$ cat config.mk
export PLATFORM = asap7
export DESIGN_NAME = lieat_axi_rd_arbiter
export DESIGN_NICKNAME = d
export VERILOG_FILES = /design/src/rtl/lieat_axi_pkg.sv /design/src/rtl/lieat_general_dfflr.sv /design/src/rtl/lieat_rr_arbiter.sv /design/src/rtl/lieat_axi_rd_arbiter.sv
export SDC_FILE = /design/constraint.sdc
export NUM_CORES = 1
export LEC_CHECK = 0
export BUFFER_PORTS_ARGS = -buffer_cell BUFx2_ASAP7_75t_R
export CORE_MARGIN = 1
export CORE_UTILIZATION = 30
export CORNER = BC
export CTS_BUF_LIST = BUFx8_ASAP7_75t_R
export DETAILED_ROUTE_END_ITERATION = 12
export PLACE_DENSITY_LB_ADDON = 0.08
export SLEW_MARGIN = 30
export SYNTH_ARGS = -nofsm -noshare
export SYNTH_HDL_FRONTEND = slang
export SYNTH_SLANG_ARGS = --single-unit
$ cat constraint.sdc
# times in ps, capacitances in fF
create_clock -name clk -period 250 [get_ports clk]
set_input_delay 0 -clock clk [delete_from_list [all_inputs] [get_ports clk]]
set_output_delay 0 -clock clk [all_outputs]
set_load 1 [all_outputs]
$ cat src/rtl/lieat_axi_pkg.sv
// Shared AXI definitions: id/len widths, burst and response encodings, and the AR lock state.
package lieat_axi_pkg;
    localparam int unsigned AXI_ID_W  = 4;
    localparam int unsigned AXI_LEN_W = 8;
    localparam int unsigned AXI_CNT_W = 4;

    localparam logic [1:0] AXI_BURST_INCR = 2'b01;
    localparam logic [1:0] AXI_RESP_OKAY  = 2'b00;

    typedef enum logic {
        ARB_IDLE   = 1'b0,
        ARB_LOCKED = 1'b1
    } arb_state_e;
endpackage

$ cat src/rtl/lieat_general_dfflr.sv
// Generic load-enabled flop with asynchronous active-low reset to a parameterised value.
module lieat_general_dfflr #(
    parameter int unsigned     W       = 1,
    parameter logic [W-1:0]    RST_VAL = '0
) (
    input  logic         clk,
    input  logic         rst_n,
    input  logic         en,
    input  logic [W-1:0] d,
    output logic [W-1:0] q
);
    always_ff @(posedge clk or negedge rst_n) begin
        if (!rst_n) begin
            q <= RST_VAL;
        end else if (en) begin
            q <= d;
        end
    end
endmodule

$ cat src/rtl/lieat_rr_arbiter.sv
// Combinational round-robin arbiter: first requester at or above ptr wins, wrapping at N-1.
module lieat_rr_arbiter #(
    parameter int unsigned N     = 2,
    parameter int unsigned IDX_W = $clog2(N)
) (
    input  logic [N-1:0]     req,
    input  logic [IDX_W-1:0] ptr,
    output logic [N-1:0]     grant_c
);
    logic [IDX_W-1:0] idx;
    logic             found;

    always_comb begin
        grant_c = '0;
        found   = 1'b0;
        idx     = '0;
        for (int unsigned k = 0; k < N; k++) begin
            idx = IDX_W'((32'(ptr) + k) % N);
            if (!found && req[idx]) begin
                grant_c[idx] = 1'b1;
                found        = 1'b1;
            end
        end
    end
endmodule

$ cat src/rtl/lieat_axi_rd_arbiter.sv
// N-to-1 AXI4 read arbiter with grant lock, outstanding-AR limit and id-based R routing.
// Define LIEAT_AXI_RD_ARB_FIXED_PRIO_EN for fixed priority (lowest index wins, no rr pointer).
module lieat_axi_rd_arbiter
    import lieat_axi_pkg::*;
#(
    parameter int unsigned NUM_RD   = 2,
    parameter int unsigned ADDR_W   = 32,
    parameter int unsigned DATA_W   = 64,
    parameter int unsigned MAX_OUTS = 4
) (
    input  logic                       clk,
    input  logic                       rst_n,
    input  logic [NUM_RD-1:0]          rq_arvalid,
    input  logic [NUM_RD*ADDR_W-1:0]   rq_araddr,
    input  logic [NUM_RD*3-1:0]        rq_arsize,
    output logic [NUM_RD-1:0]          rq_arready,
    output logic [NUM_RD-1:0]          rq_rvalid,
    input  logic [NUM_RD-1:0]          rq_rready,
    output logic [DATA_W-1:0]          rq_rdata,
    output logic                       io_master_arvalid,
    input  logic                       io_master_arready,
    output logic [ADDR_W-1:0]          io_master_araddr,
    output logic [AXI_ID_W-1:0]        io_master_arid,
    output logic [AXI_LEN_W-1:0]       io_master_arlen,
    output logic [2:0]                 io_master_arsize,
    output logic [1:0]                 io_master_arburst,
    input  logic                       io_master_rvalid,
    output logic                       io_master_rready,
    input  logic [DATA_W-1:0]          io_master_rdata,
    input  logic [1:0]                 io_master_rresp,
    input  logic                       io_master_rlast,
    input  logic [AXI_ID_W-1:0]        io_master_rid,
    output logic                       rd_err
);
    localparam int unsigned IDX_W = $clog2(NUM_RD);

    arb_state_e             state_q, state_d;
    logic                   state_bit_q, state_bit_d;
    logic [IDX_W-1:0]       win_q, win_d, arb_ptr, arb_idx, cur_idx, ptr_d;
    logic [NUM_RD-1:0]      grant;
    logic [AXI_CNT_W-1:0]   cnt_q, cnt_d;
    logic                   err_d, ar_hs, r_hs, rlast_hs, rid_ok;

    lieat_rr_arbiter #(.N(NUM_RD), .IDX_W(IDX_W)) u_arb (
        .req     (rq_arvalid),
        .ptr     (arb_ptr),
        .grant_c (grant)
    );

    always_comb begin
        arb_idx = '0;
        for (int i = 0; i < int'(NUM_RD); i++) begin
            if (grant[i]) arb_idx = IDX_W'(i);
        end
    end

    // Lock state register
    assign state_bit_d = state_d;
    assign state_q     = arb_state_e'(state_bit_q);
    lieat_general_dfflr #(.W(1))     u_state (.clk(clk), .rst_n(rst_n), .en(1'b1), .d(state_bit_d), .q(state_bit_q));
    lieat_general_dfflr #(.W(IDX_W)) u_win   (.clk(clk), .rst_n(rst_n), .en(1'b1), .d(win_d), .q(win_q));

    // Lock the winner when arvalid is presented without an immediate handshake
    always_comb begin
        state_d = state_q;
        win_d   = win_q;
        case (state_q)
            ARB_IDLE: begin
                if (io_master_arvalid && !io_master_arready) begin
                    state_d = ARB_LOCKED;
                    win_d   = arb_idx;
                end
            end
            ARB_LOCKED: begin
                if (ar_hs) state_d = ARB_IDLE;
            end
            default: state_d = ARB_IDLE;
        endcase
    end

    // AR channel outputs; reset gates arvalid immediately
    always_comb begin
        cur_idx           = (state_q == ARB_LOCKED) ? win_q : arb_idx;
        io_master_arvalid = rst_n & ((|rq_arvalid) | (state_q == ARB_LOCKED))
                            & (cnt_q < AXI_CNT_W'(MAX_OUTS));
        io_master_araddr  = '0;
        io_master_arsize  = '0;
        rq_arready        = '0;
        for (int i = 0; i < int'(NUM_RD); i++) begin
            if (cur_idx == IDX_W'(i)) begin
                io_master_araddr = rq_araddr[i*ADDR_W +: ADDR_W];
                io_master_arsize = rq_arsize[i*3 +: 3];
                rq_arready[i]    = io_master_arready & io_master_arvalid;
            end
        end
        io_master_arid    = AXI_ID_W'(cur_idx);
        io_master_arlen   = '0;
        io_master_arburst = AXI_BURST_INCR;
    end

    assign ar_hs = io_master_arvalid & io_master_arready;

`ifdef LIEAT_AXI_RD_ARB_FIXED_PRIO_EN
    assign arb_ptr = '0;
    assign ptr_d   = '0;
`else
    assign ptr_d = (cur_idx == IDX_W'(NUM_RD - 1)) ? '0 : cur_idx + IDX_W'(1);
    lieat_general_dfflr #(.W(IDX_W)) u_ptr (.clk(clk), .rst_n(rst_n), .en(ar_hs), .d(ptr_d), .q(arb_ptr));
`endif

    // R routing by rid; unroutable ids are accepted and dropped
    always_comb begin
        rid_ok           = 1'b0;
        io_master_rready = 1'b1;
        rq_rvalid        = '0;
        for (int i = 0; i < int'(NUM_RD); i++) begin
            if (io_master_rid == AXI_ID_W'(i)) begin
                rid_ok           = 1'b1;
                io_master_rready = rq_rready[i];
                rq_rvalid[i]     = io_master_rvalid;
            end
        end
    end

    assign rq_rdata = io_master_rdata;
    assign r_hs     = io_master_rvalid & io_master_rready;
    assign rlast_hs = r_hs & io_master_rlast;

    // Outstanding count: simultaneous AR and last-beat handshakes cancel; saturates at zero
    always_comb begin
        cnt_d = cnt_q;
        if (ar_hs && !rlast_hs) begin
            cnt_d = cnt_q + AXI_CNT_W'(1);
        end else if (!ar_hs && rlast_hs && (cnt_q != '0)) begin
            cnt_d = cnt_q - AXI_CNT_W'(1);
        end
        err_d = r_hs & ((io_master_rresp != AXI_RESP_OKAY) | !rid_ok | (cnt_q == '0));
    end

    lieat_general_dfflr #(.W(AXI_CNT_W)) u_cnt (.clk(clk), .rst_n(rst_n), .en(1'b1), .d(cnt_d), .q(cnt_q));
    lieat_general_dfflr #(.W(1))         u_err (.clk(clk), .rst_n(rst_n), .en(1'b1), .d(err_d), .q(rd_err));
endmodule

==> results of run 1 <==
## layout by cell type (no fill, tap or decap), drive strengths merged
cell type	n
AND2	40
AND3	5
AND4	2
AND5	2
AO21	39
AOI21	2
AOI211	1
BUF	138
DFFASRHQN	8
FA	1
INV	12
NAND2	1
NOR2	4
NOR3	1
OA21	4
OAI21	2
OR2	1
OR3	2
OR4	2
TIEHI	9
TIELO	12
XNOR2	1
## path summary, 6_finish.rpt
path | startpoint | endpoint | slack [ps]
max | u_cnt.q[3] | u_cnt.q[2] | 35
max in group asynchronous | rst_n | u_win.q | 234
max reg2reg | u_cnt.q[3] | u_cnt.q[2] | 35
min reg2reg | u_cnt.q[1] | u_cnt.q[1] | 43
min in group asynchronous | rst_n | u_err.q | 5
min | io_master_rdata[4] | rq_rdata[4] | 0.02
## cell type report
type,instances,area share
tap,60,0.0647
sequential,8,0.112
tie,21,0.0340
inverter,12,0.0210
clock buffer,3,0.0194
timing repair buffer,135,0.365
multi-input combinational,110,0.384
## report_power, final
group / switching, W / internal, W / total (W)
Clock: 0.0000178 / 0.0000540 / 0.0000719
Combinational: 0.000212 / 0.000270 / 0.000482
Sequential: 0.0000204 / 0.0000748 / 0.0000952
## worst max-delay path: stages (launching register included)
cell and delay, ps:
DFFASRHQNx1 49, AND4x1 29, OAI21x1 17, AO21x1 31, FAx1 28, AND5x1 33, OR3x2 13
## flip-flops by register name, indices dropped and copies added, names as in the netlist
signal / cells
u_ptr.q: 1
u_err.q: 1
u_cnt.q: 4
u_win.q: 1
u_state.q: 1
## cells by family after synthesis
| family | after synthesis |
|---|---|
| buffers and inverters | 98 |
| and+or+nand+nor | 60 |
| AOI/OAI and AO/OA | 48 |
| DFF | 8 |
| other | 2 |
| xor gates and xnor gates | 1 |
| adders and majority gates | 1 |
## per-stage QoR
step                setup WS [ps]  cells  area (um^2)  power (W)
floorplan                    41.7    237         21.3   0.000454
global placement             38.5    340         26.1   0.000585
detailed placement           37.7    340         26.1   0.000581
CTS                          36.1    349         27.0   0.000655
global route                 27.5    349         27.0   0.000678
finish                       34.8    349         27.0   0.000649
## layer usage
metal,track usage,part of all wire,vias up
M1,-,-,742
M2,0.150,0.35,856
M3,0.113,0.36,188
M4,0.0558,0.18,155
M5,0.0315,0.092,24
M6,0.0121,0.014,0
M7,0,0,-
==> out/qor.csv, run 1 <==
stage,metric,value,unit
synthesis,mapped cell area,20.5,um^2
critical_path,Worst Setup End Kind,flop,
critical_path,critical path class,flop to flop,
clock_tree,post-CTS setup buffer count,0,
pwr,cell leakage power,15.9,nW
clock_tree,# resized after CTS,0,
synthesis,adder-cell share of the synthesized area,0.00996,
cells_and_area,nets,441,
cells_and_area,Layout Area Growth over Synthesis,31.9,%
cells_and_area,layout cell share with drive strength beyond 1,0.654,
synthesis,Yosys warnings,1,
drt,mean routed wirelength per cell,1.89,um
global_routing,global route overflow,0,
drt,Total Wirelength,661,um
clock_tree,clock sinks,8,
place,DP HPWL,567,um
timing,"Hold Vio Cnt, Final",0,
synthesis,"Distinct cells, synth",27,
clock_tree,cts hold-fix bufs,6,
worst_hold_path,worst hold-check path type,input pin to output port,
synthesis,asr flop ratio synth,1.00,
timing,maximum clock rate,4.65,GHz
global_routing,total track usage,0.0717,
drt,DRC Markers,0,
synthesis,post-synth top area cell,BUFx2,
run_status,outcome,"complete, no violations",
timing,Final Cycle Share,0.861,
critical_path,Startpoint Class,flop,
worst_hold_path,worst hold stages,0,
synthesis,area share of the largest cell type after synthesis,0.295,
die,DIE AREA,105,um^2
cells_and_area,Finished Core Util,0.407,
synthesis,Main synth FF type,DFFASRHQNx1,
pwr,Peak VDD IR,4.94,mV
drt,Vias,1965,
timing,Final setup viols,0,
drt,WL M4,121,um
drt,Via density,5.63,
place,RD Place Congestion,0.538,
cells_and_area,fill count,386,
global_routing,first-pass GRT wire length,977,um
timing,Worst Max-Slew Pin Slew,101,ps
die,Ports,269,
critical_path,Critical Path AT,233,ps
cells_and_area,storage element area,3.03,um^2
timing,Min Hold Slack,0.0208,ps
synthesis,post-synthesis xor/xnor area fraction,0.00853,
synthesis,Commonest cells post-synth,"83 x BUFx2, 40 x AND2x2, 39 x AO21x1",
synthesis,most instantiated library cell after synthesis,BUFx2,
global_routing,largest net degree at the start of global routing,38,
flow_run,Max-Cap Viols,0,
synthesis,Compound-Gate Fraction of Synth Area,0.218,
cells_and_area,Antenna diodes,0,
clock_tree,CTS tree,built,
timing,total negative slack,0,ps
timing,max_slew headroom,0.683,
clock_tree,"Clk Latency, worst-skew pair",31,ps
clock_tree,CTS H-Tree Depth,1,
critical_path,Worst EP required,268,ps
clock_tree,CTS root buf,BUFx8,
drt,number of routed nets with antenna violations,0,
die,chip width,10.3,um
die,core area,66.5,um^2
synthesis,synthesized instance count,218,
die,Initial Util,0.308,
drt,DR WL M3,235,um
critical_path,CP Max Fanout,5,
die,Die Height,10.3,um
timing,min Tclk post-route,215,ps
clock_tree,Num CTS Buffers,3,
synthesis,Simple-Gate Fraction of Synth Area,0.270,
cells_and_area,area of the multi-input gates,10.4,um^2
timing,Clock Skews,0.640,ps
synthesis,main combinational cell family by area after synthesis,buffers and inverters,
synthesis,register bit total from synthesis,8,
timing,RSZ-0062 raised after global routing,false,
place,IO buf count,127,
pwr,Power Density,24000,nW/um^2
clock_tree,Clock transition at path regs,8,ps
drt,wl on M2,233,um
synthesis,post-synthesis sequential area ratio,0.148,
clock_tree,CTS max path bufs,2,
drt,DR iter-0 viols,66,
synthesis,syn avg cell area,0.0940,um^2
critical_path,reg2reg path depth,6,
synthesis,"top cells by area, synth","BUFx2 30%, AND2x2 17%, AO21x1 17%",
drt,drt pass-1 iters,3,
die,row cnt,30,
timing,Final Max Tran Viols,0,
global_routing,number of global-route vias before repair,1784,
Power figures use the tool's default switching activity.
==> run 2, diff against run 1 <==
--- a/config.mk
+++ b/config.mk
@@ -6,6 +6,7 @@
 export NUM_CORES = 1
 export LEC_CHECK = 0
 export BUFFER_PORTS_ARGS = -buffer_cell BUFx2_ASAP7_75t_R
+export CORE_ASPECT_RATIO = 0.75
 export CORE_MARGIN = 1
 export CORE_UTILIZATION = 30
 export CORNER = BC
==> out/qor.csv, run 2 (synthesized netlist as in run 1, its figures left out) <==
stage,metric,value,unit,change
cells_and_area,Antenna diodes,0,,unchanged
drt,Vias,1960,,"was 1,965"
cells_and_area,layout cell share with drive strength beyond 1,0.654,,unchanged
flow_run,Max-Cap Viols,0,,unchanged
die,Ports,269,,unchanged
global_routing,global route overflow,0,,unchanged
drt,number of routed nets with antenna violations,0,,unchanged
critical_path,"slowest stage delay, CP",49,ps,about the same
clock_tree,Num CTS Buffers,3,,unchanged
run_status,outcome,"complete, no violations",,unchanged
place,Cell Count Post-Placement,332,,was 340
timing,max_slew headroom,0.683,,about the same
die,core area,66.7,um^2,was 66.5 um^2
drt,DR WL M3,207,um,was 235 um
cells_and_area,"commonest non-fill, non-tap cell in the layout",BUFx2,,unchanged
die,row cnt,26,,was 30
drt,DRC Markers,0,,unchanged
cells_and_area,fill count,382,,was 386
clock_tree,post-CTS setup buffer count,0,,unchanged
place,DP HPWL,541,um,was 567 um
critical_path,CP max-delay cell,DFFASRHQNx1,,unchanged
global_routing,total track usage,0.0681,,was 0.0717
clock_tree,CTS H-Tree Depth,1,,unchanged
timing,total negative slack,0,ps,unchanged
cells_and_area,storage element area,3.03,um^2,unchanged
cells_and_area,"commonest non-fill, non-tap cells in the layout","133 x BUFx2, 40 x AND2x2, 39 x AO21x1, 12 x TIELOx1, 10 x INVx1",,unchanged
drt,WL M4,116,um,was 121 um
cells_and_area,area of the multi-input gates,10.4,um^2,unchanged
timing,RSZ-0062 raised after global routing,false,,unchanged
clock_tree,CTS tree,built,,unchanged
timing,maximum clock rate,4.65,GHz,about the same
timing,Final Max Tran Viols,0,,unchanged
cells_and_area,Largest register FFs,4,,unchanged
clock_tree,"Clk Latency, worst-skew pair",31,ps,about the same
cells_and_area,nets,441,,unchanged
global_routing,largest net degree at the start of global routing,38,,unchanged
drt,drt pass-1 iters,2,,was 3
pwr,Power Density,24100,nW/um^2,"was 24,000 nW/um^2"
pwr,Peak VDD IR,5.23,mV,was 4.94 mV
cells_and_area,Final Non-Filler Cells,341,,was 349
drt,Via density,5.75,,was 5.63
die,DIE AREA,106,um^2,was 105 um^2
critical_path,Worst path top cell family by delay,simple AND/OR/NAND/NOR gates,,unchanged
critical_path,CP Cell Sequence,AND4x1 > OAI21x1 > AO21x1 > FAx1 > AND5x1 > OR3x2,,unchanged
clock_tree,CTS root buf,BUFx8,,unchanged
clock_tree,CTS max path bufs,2,,unchanged
timing,min Tclk post-route,215,ps,about the same
critical_path,critical path class,flop to flop,,unchanged
drt,mean routed wirelength per cell,1.84,um,was 1.89 um
place,RD Place Congestion,0.538,,about the same
critical_path,Worst Setup End Kind,flop,,unchanged
die,Initial Util,0.307,,was 0.308
place,IO buf count,127,,unchanged
timing,"Hold Vio Cnt, Final",0,,unchanged
clock_tree,Clock transition at path regs,7,ps,was 8 ps
timing,Worst Max-Slew Pin Slew,101,ps,about the same
pwr,cell leakage power,15.9,nW,unchanged
critical_path,Critical Path AT,233,ps,about the same
critical_path,Startpoint Class,flop,,unchanged
drt,wl on M2,213,um,was 233 um
timing,Final Cycle Share,0.861,,about the same
die,chip width,11.5,um,was 10.3 um
critical_path,CP Max Fanout,5,,unchanged
timing,Final setup viols,0,,unchanged
critical_path,crit path buf inv count,0,,unchanged
cells_and_area,Layout Area Growth over Synthesis,30.8,%,was 31.9%
clock_tree,clock sinks,8,,unchanged
cells_and_area,Biggest register,u_cnt.q,,unchanged
drt,Total Wirelength,629,um,was 661 um
die,Die Height,9.16,um,was 10.3 um
global_routing,number of global-route vias before repair,1831,,"was 1,784"
drt,DR iter-0 viols,17,,was 66
global_routing,first-pass GRT wire length,941,um,was 977 um
worst_hold_path,worst hold-check path type,input pin to output port,,unchanged
timing,Clock Skews,0.512,ps,was 0.640 ps
critical_path,Worst EP required,268,ps,about the same
-- run 2: routing by layer --
layer,GRT usage,vias up,part of all wire
M2,0.143,856,0.34
M7,0,-,0
M1,-,743,-
M6,0.0321,2,0.043
M4,0.0422,141,0.18
M3,0.0998,174,0.33
M5,0.0378,44,0.10
-- run 2: worst reg2reg max path: cells and delay by family, from the launching register on --
kind / cells / stage delay, ps
fa+ha+maj: 1 / 28
compound gates: 2 / 49
flops: 1 / 49
simple gates: 3 / 76
-- run 2: path summary, 6_finish.rpt --
kind                                          start  cells after the start      endpoint  slack [ps]
worst max-delay path                     u_cnt.q[3]                      6    u_cnt.q[2]          35
worst min-delay path            io_master_rdata[30]                      0  rq_rdata[30]        0.02
worst max register to register           u_cnt.q[3]                      6    u_cnt.q[2]          35
worst min register to register           u_cnt.q[1]                      1    u_cnt.q[1]          43
max in group asynchronous                     rst_n                      4       u_err.q         233
min in group asynchronous                     rst_n                      4     u_state.q           6
-- run 2: power by group --
part	switching, W	internal (W)
sequential	0.0000202	0.0000748
combinational	0.000210	0.000270
clock	0.0000174	0.0000540
total	0.000247	0.000398
-- run 2: final cells by class --
cell class	instances	share of cell area
multi-input combinational	110	0.387
timing repair buffer	135	0.368
sequential	8	0.113
tap	52	0.0566
tie	21	0.0343
inverter	12	0.0212
clock buffer	3	0.0196
-- run 2: repair_timing --
| action | CTS | global route |
|---|---|---|
| hold buffers | 6 | 0 |
| resized for setup | 0 | 0 |
| endpoints found under the hold margin | 10 | 0 |
-- run 2: metrics by stage --
| step | hold WS [ps] | utilization | area, um^2 | worst slack (ps) | total power [W] |
|---|---|---|---|---|---|
| 6_report | 0.0208 | 0.402 | 26.8 | 34.8 | 0.000646 |
| 5_1_grt | 0.0231 | 0.402 | 26.8 | 30.8 | 0.000675 |
| 4_1_cts | 0.0207 | 0.402 | 26.8 | 36.2 | 0.000653 |
| 3_5_place_dp | 0.0207 | 0.387 | 25.9 | 36.9 | 0.000579 |
| 3_3_place_gp | 0.0207 | 0.387 | 25.9 | 38.3 | 0.000583 |
| 2_1_floorplan | -16.9 | - | 21.3 | 41.7 | 0.000454 |
